$ cat src/rtl/registro_sesgo_nc_pkg.sv
// Shared defaults and helpers for the mesh-edge skew register.
// lane_stages() is the single place that defines how deep each lane is.
package registro_sesgo_nc_pkg;

    localparam int DEF_WIDTH      = 4;
    localparam int DEF_CHANNELS   = 4;
    localparam int DEF_BASE_DELAY = 1;

    function automatic int lane_stages(input int base_delay, input int lane);
        return base_delay + lane;
    endfunction

endpackage

$ cat src/rtl/registro_sesgo_nc_if.sv
// Lane bundle between the operand memories (master) and the skew register (slave).
// Lanes are packed so that lane i occupies bits [i*WIDTH +: WIDTH].
interface registro_sesgo_nc_if #(
    parameter int WIDTH    = 4,
    parameter int CHANNELS = 4
);
    logic                               en;
    logic                               clr;
    logic [CHANNELS-1:0]                valid_in;
    logic [CHANNELS-1:0][WIDTH-1:0]     d;
    logic [CHANNELS-1:0][WIDTH-1:0]     q;
    logic [CHANNELS-1:0]                valid_out;
    logic                               busy;

    modport master (output en, clr, valid_in, d, input q, valid_out, busy);
    modport slave  (input en, clr, valid_in, d, output q, valid_out, busy);
endinterface

$ cat src/rtl/registro_nb.sv
// One pipeline stage: async active-low reset, synchronous clear, hold when not enabled.
module registro_nb #(
    parameter int WIDTH = 4
) (
    input  logic             clk_i,
    input  logic             rst_ni,
    input  logic             en_i,
    input  logic             clr_i,
    input  logic [WIDTH-1:0] d_i,
    output logic [WIDTH-1:0] q_o
);
    logic [WIDTH-1:0] q_d, q_q;

    // Clear wins over enable so a flush never lets a stalled word survive.
    always_comb begin
        q_d = q_q;
        if (clr_i)     q_d = '0;
        else if (en_i) q_d = d_i;
    end

    always_ff @(posedge clk_i or negedge rst_ni) begin
        if (!rst_ni) q_q <= '0;
        else         q_q <= q_d;
    end

    assign q_o = q_q;
endmodule

$ cat src/rtl/registro_sesgo_nc.sv
// N-lane skew register: lane i delays its word by BASE_DELAY+i enabled cycles,
// forming the diagonal wavefront fed into the systolic mesh edge.
module registro_sesgo_nc
    import registro_sesgo_nc_pkg::*;
#(
    parameter int WIDTH      = DEF_WIDTH,
    parameter int CHANNELS   = DEF_CHANNELS,
    parameter int BASE_DELAY = DEF_BASE_DELAY
) (
    input  logic                 clk_i,
    input  logic                 rst_ni,
    registro_sesgo_nc_if.slave   bus
);
    logic [CHANNELS-1:0][WIDTH-1:0] q_lane;
    logic [CHANNELS-1:0]            vout_lane;
    logic [CHANNELS-1:0]            busy_lane;

    for (genvar i = 0; i < CHANNELS; i++) begin : g_lane
        localparam int NS = lane_stages(BASE_DELAY, i);

        logic             cap_v;
        logic [WIDTH-1:0] cap;

        // Invalid words enter as zero padding so the mesh sees clean bubbles.
        assign cap_v = bus.valid_in[i];
        assign cap   = cap_v ? bus.d[i] : '0;

        if (NS == 0) begin : g_comb
            assign q_lane[i]    = cap;
            assign vout_lane[i] = cap_v;
            assign busy_lane[i] = 1'b0;
        end else begin : g_pipe
            logic [NS:0][WIDTH-1:0] dat;
            logic [NS:0]            vld_pipe;

            assign dat[0]      = cap;
            assign vld_pipe[0] = cap_v;

            for (genvar k = 1; k <= NS; k++) begin : g_stg
                registro_nb #(.WIDTH(WIDTH)) u_dat (
                    .clk_i (clk_i),
                    .rst_ni(rst_ni),
                    .en_i  (bus.en),
                    .clr_i (bus.clr),
                    .d_i   (dat[k-1]),
                    .q_o   (dat[k])
                );
                registro_nb #(.WIDTH(1)) u_vld (
                    .clk_i (clk_i),
                    .rst_ni(rst_ni),
                    .en_i  (bus.en),
                    .clr_i (bus.clr),
                    .d_i   (vld_pipe[k-1]),
                    .q_o   (vld_pipe[k])
                );
            end

            assign q_lane[i]    = dat[NS];
            assign vout_lane[i] = vld_pipe[NS];
            assign busy_lane[i] = |vld_pipe[NS:1];
        end
    end

    assign bus.q         = q_lane;
    assign bus.valid_out = vout_lane;
    assign bus.busy      = |busy_lane;
endmodule

$ cat src/flat_wrapper.sv
// flat-port wrapper written by rule: the top's interface ports become plain ports
module registro_sesgo_nc_flat import registro_sesgo_nc_pkg::*;
#(
    parameter int WIDTH      = DEF_WIDTH,
    parameter int CHANNELS   = DEF_CHANNELS,
    parameter int BASE_DELAY = DEF_BASE_DELAY
)
  (clk_i, rst_ni, bus_en, bus_clr, bus_valid_in, bus_d, bus_q, bus_valid_out, bus_busy);
  registro_sesgo_nc_if #(.WIDTH(WIDTH), .CHANNELS(CHANNELS)) bus_i ();
  input  logic clk_i;
  input  logic rst_ni;
  input wire logic [$bits(bus_i.en)-1:0] bus_en;
  input wire logic [$bits(bus_i.clr)-1:0] bus_clr;
  input wire logic [$bits(bus_i.valid_in)-1:0] bus_valid_in;
  input wire logic [$bits(bus_i.d)-1:0] bus_d;
  output wire logic [$bits(bus_i.q)-1:0] bus_q;
  output wire logic [$bits(bus_i.valid_out)-1:0] bus_valid_out;
  output wire logic [$bits(bus_i.busy)-1:0] bus_busy;
  assign bus_i.en = bus_en;
  assign bus_i.clr = bus_clr;
  assign bus_i.valid_in = bus_valid_in;
  assign bus_i.d = bus_d;
  assign bus_q = bus_i.q;
  assign bus_valid_out = bus_i.valid_out;
  assign bus_busy = bus_i.busy;
  registro_sesgo_nc #(.WIDTH(WIDTH), .CHANNELS(CHANNELS), .BASE_DELAY(BASE_DELAY)) u_core (.clk_i(clk_i), .rst_ni(rst_ni), .bus(bus_i));
endmodule
$ cat config.mk
export PLATFORM = ihp-sg13g2
export DESIGN_NAME = registro_sesgo_nc_flat
export DESIGN_NICKNAME = d
export VERILOG_FILES = /design/src/rtl/registro_sesgo_nc_pkg.sv /design/src/rtl/registro_sesgo_nc_if.sv /design/src/rtl/registro_nb.sv /design/src/rtl/registro_sesgo_nc.sv /design/src/flat_wrapper.sv
export SDC_FILE = /design/constraint.sdc
export NUM_CORES = 1
export LEC_CHECK = 0
export BUFFER_PORTS_ARGS = -buffer_cell sg13g2_buf_2
export CAP_MARGIN = 0
export CORE_MARGIN = 22
export CORE_UTILIZATION = 30
export CTS_CLUSTER_DIAMETER = 40
export CTS_CLUSTER_SIZE = 7
export DETAILED_ROUTE_END_ITERATION = 8
export PLACE_DENSITY = 0.61
export RECOVER_POWER = 25
export SLEW_MARGIN = 20
export SYNTH_ARGS = -nofsm -noshare
export SYNTH_HDL_FRONTEND = slang
export SYNTH_HIERARCHICAL = 1
export SYNTH_SLANG_ARGS = --single-unit
$ cat constraint.sdc
create_clock -name clk_i -period 0.8 [get_ports clk_i]
set_input_delay 0.04 -clock clk_i [delete_from_list [all_inputs] [get_ports clk_i]]
set_output_delay 0.04 -clock clk_i [all_outputs]
set_load 0.05 [all_outputs]
==> results of run 1 <==
-- what timing repair did --
action,4_1_cts,5_1_grt
gates resized for setup,1,0
endpoints found under the setup margin,1,1
hold buffers,1,1
endpoints found under the hold margin,5,1
pin swaps,0,0
-- layout make-up --
type	instances	area, um2
Clock buffer	10	138
Clock inverter	6	32.7
Fill cell	878	8120
Multi-Input combinational cell	170	1530
Sequential cell	50	2450
Timing Repair Buffer	86	787
-- cells in the mapped netlist, drive strengths merged --
library cell  instances
nand2                50
buf                   3
and2                 16
nor2                  1
nor4                  2
a21oi                50
nand2b               50
nand3                 1
dfrbpq               50
-- worst min path at each step --
stage	end	depth (start not counted)
after detailed placement	u_core/g_lane[0].g_pipe.g_stg[1].u_dat/q_o[2]	2
final	u_core/g_lane[1].g_pipe.g_stg[1].u_vld/q_o	3
after floorplan	u_core/g_lane[0].g_pipe.g_stg[1].u_vld/q_o	1
after CTS	u_core/g_lane[0].g_pipe.g_stg[1].u_vld/q_o	3
after global routing	u_core/g_lane[2].g_pipe.g_stg[1].u_vld/q_o	3
after global placement	u_core/g_lane[0].g_pipe.g_stg[1].u_dat/q_o[2]	2
-- routing by layer --
metal	global-route usage	wire (um)
Metal2	0.104	4140
Metal3	0.0608	3040
Metal4	0	0
Metal5	0	0
-- worst max-delay path, delay by kind of cell, from the launching register on --
kind | cells | cell delay [ps]
simple gates | 2 | 260
flops | 1 | 210
buf+inv | 1 | 130
-- cells by family after synthesis --
logic type | share of synthesized area
and+or+nand+nor | 0.255
AOI/OAI and AO/OA | 0.127
buffers and inverters | 0.00544
DFF | 0.612
-- metrics by stage --
step	setup TNS (ps)	cells	instance area, um2	hold WS, ps
final	-73.3	322	4940	10.6
after global routing	-142	322	4940	16.1
after floorplan	0	223	4000	89.8
after CTS	-98.1	321	4960	4.91
after detailed placement	-86.9	304	4770	233
after global placement	0	303	4760	230
-- sequential cells by signal, summed over array words and instances (netlist names) --
signal / count
u_core/g_lane.g_pipe.g_stg.u_dat/q_o: 40
u_core/g_lane.g_pipe.g_stg.u_vld/q_o: 10
-- where the power goes --
| group | internal [mW] | switching [mW] |
|---|---|---|
| Combinational | 0.175 | 0.200 |
| Sequential | 3.44 | 0.0214 |
| Clock | 0.452 | 0.574 |
| Total | 4.07 | 0.796 |
==> impl_metrics.env, run 1 <==
export IMPL_num_vias=1754
export IMPL_netlist_top_cells_area="dfrbpq_1, nand2b_1, a21oi_1"
export IMPL_first_iter_violations=75
export IMPL_numCtsBuffers=9
export IMPL_route_detailed_drc=0
export IMPL_cts_max_level=3
export IMPL_fin_nets=341
export IMPL_cts_sinks=50
export IMPL_fin_ws_ps=-73.3
export IMPL_root_buffer="buf_4"
export IMPL_drive_gt1_frac=0.224
export IMPL_final_core_util=0.378
export IMPL_grt_start_max_net_pins=9
export IMPL_die_width_um=159
export IMPL_crit_type="flip-flop to primary output"
export IMPL_clk_latency_ps=240
export IMPL_syn_inst=223
export IMPL_layout_common_cells="nand2_1, nand2b_1, dfrbpq_1"
export IMPL_vias_per_cell=5.45
export IMPL_cap_violations=0
export IMPL_yosysWarnings=24
export IMPL_fin_skew_ps=4.85
export IMPL_setup_violations_final=1
export IMPL_timing_final_crit_share=1.09
export IMPL_cp_required_ps=760
export IMPL_pre_cts_slack_ps=-50.4
export IMPL_postCtsSetupRepairBufs=0
export IMPL_cp_slowest_cell="dfrbpq_1"
export IMPL_grt_usage=0.0399
export IMPL_p_leak_nw=520
export IMPL_num_antenna_cells=0
export IMPL_cp_slowest_stage_delay_ps=210
export IMPL_cp_end_kind="primary output"
export IMPL_violations="negative setup slack"
export IMPL_io_pins=45
export IMPL_postRouteAntennaNets=0
export IMPL_grt_pass1_vias=1880
export IMPL_start_util=0.306
export IMPL_syn_nets=247
export IMPL_synth_cell_types=10
export IMPL_finalPower_mw=4.86
export IMPL_syn_avg_cell_area_um2=17.9
export IMPL_min_from="bus_valid_in[1]"
export IMPL_status="finished with violations"
export IMPL_fin_crit_ps=873
export IMPL_crit_start="u_core/g_lane[3].g_pipe.g_stg[3].u_vld/q_o"
export IMPL_grt_pass1_wl_um=11700
export IMPL_place_hpwl_um=5460
export IMPL_row_count=30
export IMPL_netlist_area_leader_share=0.612
export IMPL_die_area_um2=25400
export IMPL_overflow=0
export IMPL_ir_drop_mv=13.4
export IMPL_hold_viol_final=0
export IMPL_yosysSeqAreaShare=0.612
export IMPL_rsz0062_at_grt="true"
export IMPL_p_per_area_nw_per_um2=985
export IMPL_gp_routability_congestion=0.484
export IMPL_antenna_found_initial=0
export IMPL_syn_area_um2=4000
export IMPL_r2r_setup_slack_ps=300
export IMPL_finalMaxSlewViolations=0
export IMPL_tightestPinTransition_ps=212
export IMPL_endpoint="bus_busy"
export IMPL_crit_arrival_ps=830
export IMPL_num_tap_cells=0
export IMPL_start_kind="flip-flop"
export IMPL_die_height_um=159
export IMPL_clock_tree_buffer_depth=2
export IMPL_synthToLayoutAreaGrowth_pct=23.4
export IMPL_wl_per_cell_um=22.3
export IMPL_crit_fanout=3
export IMPL_slew_headroom=0.915
export IMPL_cts_tree="done"
export IMPL_fmax_mhz=1150
export IMPL_r2r_end="u_core/g_lane[2].g_pipe.g_stg[2].u_vld/q_o"
export IMPL_wirelength_um=7180
export IMPL_ys_ff_latch=50
export IMPL_core_area_um2=13100
export IMPL_ff2ff_path_depth=2
export IMPL_io_buffers=44
export IMPL_yosys_area_top_type="dfrbpq_1"
export IMPL_drt_pass1_iter_count=4
export IMPL_r2r_start="u_core/g_lane[2].g_pipe.g_stg[2].u_vld/q_o"
export IMPL_crit_chain="nor4_2 -> nand3_1 -> buf_4"
export IMPL_worstHoldPathType="input pin to flip-flop"
export IMPL_cts_clk_slew_worst_paths_ps=50
export IMPL_fanout_violations=0
Note: power is estimated with default switching activity, not from simulation.
==> run 2, diff against run 1 <==
- CORE_MARGIN: 22 -> 20
==> run 2 against run 1 <==
The run still ends with negative setup slack unresolved. Sequential power is essentially flat. Global-route usage grew 0.25 points. Worst setup slack lost 0.71 ps. Highest routed layer is now Metal4. Critical endpoint unchanged. Clock skew is essentially flat.
==> impl_metrics.env, run 2 (synthesis results as in run 1) <==
export IMPL_setup_violations_final=1
export IMPL_tightestPinTransition_ps=235
export IMPL_pre_cts_slack_ps=36.7
export IMPL_cp_slowest_cell="dfrbpq_2"
export IMPL_clk_latency_ps=230
export IMPL_cts_sinks=50
export IMPL_fin_ws_ps=-74.0
export IMPL_fmax_mhz=1140
export IMPL_clock_tree_buffer_depth=2
export IMPL_placedCellCount=298
export IMPL_cap_violations=0
export IMPL_start_kind="flip-flop"
export IMPL_io_pins=45
export IMPL_worstHoldPathType="input pin to flip-flop"
export IMPL_rsz0062_at_grt="true"
export IMPL_crit_arrival_ps=830
export IMPL_ir_drop_mv=8.13
export IMPL_overflow=0
export IMPL_num_antenna_cells=0
export IMPL_drt_pass1_iter_count=4
export IMPL_die_height_um=155
export IMPL_num_vias=1717
export IMPL_cts_clk_slew_worst_paths_ps=50
export IMPL_p_leak_nw=497
export IMPL_synthToLayoutAreaGrowth_pct=23.9
export IMPL_die_width_um=155
export IMPL_grt_pass1_vias=1851
export IMPL_finalMaxSlewViolations=0
export IMPL_wl_per_cell_um=22.5
export IMPL_p_per_area_nw_per_um2=981
export IMPL_antenna_found_initial=0
export IMPL_violations="negative setup slack"
export IMPL_fin_skew_ps=4.76
export IMPL_route_detailed_drc=0
export IMPL_io_buffers=44
export IMPL_crit_chain="nor4_2 -> nand3_1 -> buf_8"
export IMPL_wirelength_um=7180
export IMPL_tns_ps=-74.0
export IMPL_fanout_violations=0
export IMPL_crit_buf_inv=1
export IMPL_row_count=29
export IMPL_cp_end_kind="primary output"
export IMPL_hold_viol_final=0
export IMPL_cp_slowest_stage_delay_ps=200
export IMPL_r2r_setup_slack_ps=240
export IMPL_seq_area_um2=2460
export IMPL_cts_tree="done"
export IMPL_fin_nets=338
export IMPL_timing_final_crit_share=1.09
export IMPL_layout_common_cells="buf_2, nand2_1, nand2b_1"
export IMPL_grt_start_max_net_pins=9
export IMPL_grt_usage=0.0424
export IMPL_fill_cells=817
export IMPL_crit_type="flip-flop to primary output"
export IMPL_final_core_util=0.393
export IMPL_status="finished with violations"
export IMPL_multi_input_area_um2=1530
export IMPL_crit_family="simple AND/OR/NAND/NOR gates"
export IMPL_final_area_um2=4960
export IMPL_cts_max_level=3
export IMPL_slew_headroom=0.906
export IMPL_largest_reg_flops=40
export IMPL_numCtsBuffers=9
export IMPL_core_area_um2=12600
export IMPL_fin_crit_ps=874
export IMPL_start_util=0.317
export IMPL_die_area_um2=24200
export IMPL_place_hpwl_um=5470
export IMPL_instances_no_fill=319
export IMPL_vias_per_cell=5.38
export IMPL_gp_routability_congestion=0.497
export IMPL_first_iter_violations=59
export IMPL_postRouteAntennaNets=0
export IMPL_grt_pass1_wl_um=11500
export IMPL_crit_fanout=3
export IMPL_place_area_um2=4750
export IMPL_drive_gt1_frac=0.260
export IMPL_root_buffer="buf_4"
export IMPL_cp_required_ps=760
export IMPL_num_tap_cells=0
-- run 2: cell type report --
class                           instances  share of cell area
Clock buffer                           10              0.0278
Clock inverter                          6             0.00659
Multi-Input combinational cell        170               0.309
Sequential cell                        50               0.496
Timing Repair Buffer                   83               0.161
-- run 2: what timing repair did --
| item | 4_1_cts | 5_1_grt |
|---|---|---|
| gates resized for setup | 6 | 0 |
| pin swaps | 2 | 1 |
| hold endpoints to repair | 2 | 0 |
| setup endpoints to repair | 1 | 1 |
| gates cloned | 0 | 0 |
| hold buffers | 1 | 0 |
| setup buffers | 4 | 0 |
-- run 2: metrics by stage --
step / hold WS, ps / power (mW)
after CTS: 12.4 / 4.92
final: 18.1 / 4.86
after detailed placement: 245 / 3.90
after global placement: 246 / 3.89
after floorplan: 89.8 / 3.66
after global routing: 6.94 / 5.02
-- run 2: worst reg2reg max path, stage by stage (launching register included) --
cell and delay, ps:
dfrbpq_2 200, buf_1 90, nand2b_1 80, a21oi_2 70
-- run 2: path summary, 6_finish.rpt --
path / startpoint / cells after the start / to
min in group asynchronous: rst_ni / 1 / u_core/g_lane[1].g_pipe.g_stg[1].u_dat/q_o[3]
min reg2reg: u_core/g_lane[3].g_pipe.g_stg[2].u_dat/q_o[3] / 2 / u_core/g_lane[3].g_pipe.g_stg[3].u_dat/q_o[3]
min: bus_valid_in[1] / 3 / u_core/g_lane[1].g_pipe.g_stg[1].u_vld/q_o
max reg2reg: u_core/g_lane[0].g_pipe.g_stg[1].u_vld/q_o / 3 / u_core/g_lane[0].g_pipe.g_stg[1].u_vld/q_o
max: u_core/g_lane[3].g_pipe.g_stg[4].u_vld/q_o / 3 / bus_busy
max in group asynchronous: rst_ni / 3 / u_core/g_lane[2].g_pipe.g_stg[3].u_dat/q_o[2]
-- run 2: layer usage --
layer | track usage | vias up | routed length [um]
Metal1 | - | 963 | -
Metal2 | 0.108 | 746 | 4130
Metal3 | 0.0664 | 8 | 3030
Metal4 | 0 | 0 | 23
Metal5 | 0 | - | 0
-- run 2: report_power, final --
part,internal [mW],total (mW),switching [mW]
combinational,0.186,0.389,0.204
clock,0.452,1.01,0.560
sequential,3.44,3.46,0.0212
==> run 3, diff against run 2 <==
- BUFFER_PORTS_ARGS: -buffer_cell sg13g2_buf_2 -> default
- DONT_BUFFER_PORTS: default -> 1
- PLACE_DENSITY: 0.61 -> 0.55
- clock period: 0.8 -> 0.9 ns (I/O delays scaled with it)
==> run 3 against run 2 <==
The flow finishes with violations (negative hold slack). Via count grew 3.7%. Worst setup slack improved by 100 ps. Non-clock buffer count decreased by 1. Final area rose by 5.5%. Routed wire length up 11%. Register-to-register slack got worse by 210 ps. Die area did not move. Critical path depth unchanged. Critical path type is now flip-flop to flip-flop. Largest cell class unchanged.
==> impl_metrics.env, run 3 (synthesis results as in run 1) <==
export IMPL_r2r_setup_slack_ps=30
export IMPL_fin_nets=337
export IMPL_ff2ff_path_depth=3
export IMPL_fill_cells=816
export IMPL_drt_pass1_iter_count=4
export IMPL_num_tap_cells=0
export IMPL_crit_start="u_core/g_lane[1].g_pipe.g_stg[1].u_vld/q_o"
export IMPL_cp_end_kind="flip-flop"
export IMPL_ctsHoldBuffers=53
export IMPL_p_leak_nw=483
export IMPL_layout_commonest_cell="dlygate4sd3_1"
export IMPL_grt_usage=0.0465
export IMPL_grt_start_max_net_pins=68
export IMPL_placedCellCount=241
export IMPL_crit_arrival_ps=990
export IMPL_grt_pass1_vias=1919
export IMPL_fin_crit_ps=869
export IMPL_r2r_start="u_core/g_lane[1].g_pipe.g_stg[1].u_vld/q_o"
export IMPL_num_antenna_cells=0
export IMPL_rsz0062_at_grt="true"
export IMPL_layout_common_cells="dlygate4sd3_1, nand2_1, nand2b_1"
export IMPL_status="finished with violations"
export IMPL_wl_per_cell_um=25.2
export IMPL_first_iter_violations=77
export IMPL_worstHoldPathType="input pin to async pin"
export IMPL_core_area_um2=12600
export IMPL_tightestPinTransition_ps=235
export IMPL_cap_violations=0
export IMPL_synthToLayoutAreaGrowth_pct=30.7
export IMPL_fmax_mhz=1150
export IMPL_num_vias=1781
export IMPL_die_width_um=155
export IMPL_wirelength_um=7980
export IMPL_place_hpwl_um=4010
export IMPL_cts_clk_slew_worst_paths_ps=50
export IMPL_cts_max_level=3
export IMPL_holdWs_ps=-94.9
export IMPL_crit_type="flip-flop to flip-flop"
export IMPL_cts_tree="done"
export IMPL_io_pins=45
export IMPL_die_area_um2=24200
export IMPL_postRouteAntennaNets=0
export IMPL_gp_routability_congestion=0.498
export IMPL_r2r_end="u_core/g_lane[1].g_pipe.g_stg[2].u_vld/q_o"
export IMPL_start_kind="flip-flop"
export IMPL_slew_headroom=0.906
export IMPL_route_detailed_drc=0
export IMPL_clk_latency_ps=240
export IMPL_crit_fanout=3
export IMPL_hold_viol_final=53
export IMPL_setup_violations_final=0
export IMPL_fin_skew_ps=3.97
export IMPL_p_per_area_nw_per_um2=814
export IMPL_clock_tree_buffer_depth=2
export IMPL_vias_per_cell=5.62
export IMPL_violations="negative hold slack"
export IMPL_die_height_um=155
export IMPL_cp_required_ps=1020
export IMPL_fanout_violations=0
export IMPL_largest_reg_flops=40
export IMPL_instances_no_fill=317
export IMPL_start_util=0.317
export IMPL_io_buffers=0
export IMPL_ir_drop_mv=8.56
export IMPL_antenna_found_initial=0
export IMPL_timing_final_crit_share=0.966
export IMPL_finalMaxSlewViolations=0
export IMPL_cts_sinks=50
export IMPL_root_buffer="buf_4"
export IMPL_finalPower_mw=4.26
export IMPL_overflow=0
export IMPL_drive_gt1_frac=0.0789
export IMPL_grt_pass1_wl_um=12500
export IMPL_row_count=29
export IMPL_numCtsBuffers=9
run 3: layer usage:
layer	vias up	routed length [um]	track usage
Metal3	4	3590	0.0752
Metal2	814	4380	0.116
Metal4	0	12	0
Metal1	963	-	-
Metal5	-	0	0
run 3: report_power, final:
group          internal, mW  switching (mW)
Sequential             3.06          0.0184
Clock                 0.389           0.512
Combinational         0.166           0.113
Total                  3.61           0.643
run 3: worst max path at each step:
stage	slack, ps	cells past startpoint	end
finish	30	3	u_core/g_lane[1].g_pipe.g_stg[2].u_vld/q_o
global route	-30	3	bus_busy
CTS	1	3	u_core/g_lane[2].g_pipe.g_stg[3].u_dat/q_o[0]
detailed placement	250	3	bus_busy
global placement	280	3	bus_busy
floorplan	50	2	bus_busy
run 3: layout make-up:
type / instances / area, um2 / share of cell area
Multi-Input combinational cell: 170 / 1530 / 0.293
Clock buffer: 9 / 131 / 0.0250
Clock inverter: 6 / 32.7 / 0.00625
Sequential cell: 50 / 2450 / 0.469
Timing Repair Buffer: 82 / 1080 / 0.207
run 3: stage by stage:
stage           util  setup WS, ps  instance area (um2)  TNS (ps)
3_5_place_dp   0.327           251                 4130         0
5_1_grt        0.414         -28.9                 5230     -28.9
2_1_floorplan      -          45.2                 4000         0
3_3_place_gp   0.327           279                 4130         0
4_1_cts        0.409          1.15                 5170         0
6_report       0.414          30.9                 5230         0
run 3: timing repair:
item / in CTS / in global routing
endpoints found under the hold margin: 100 / 50
gates resized for setup: 1 / 4
pin swaps: 1 / 0
setup buffers: 0 / 0
setup endpoints to repair: 1 / 11
run 3: worst max-delay path, stage by stage, from the launching register on:
cell and delay [ps]:
dfrbpq_1 210, nand2_1 100, a21oi_2 70, dlygate4sd3_1 370
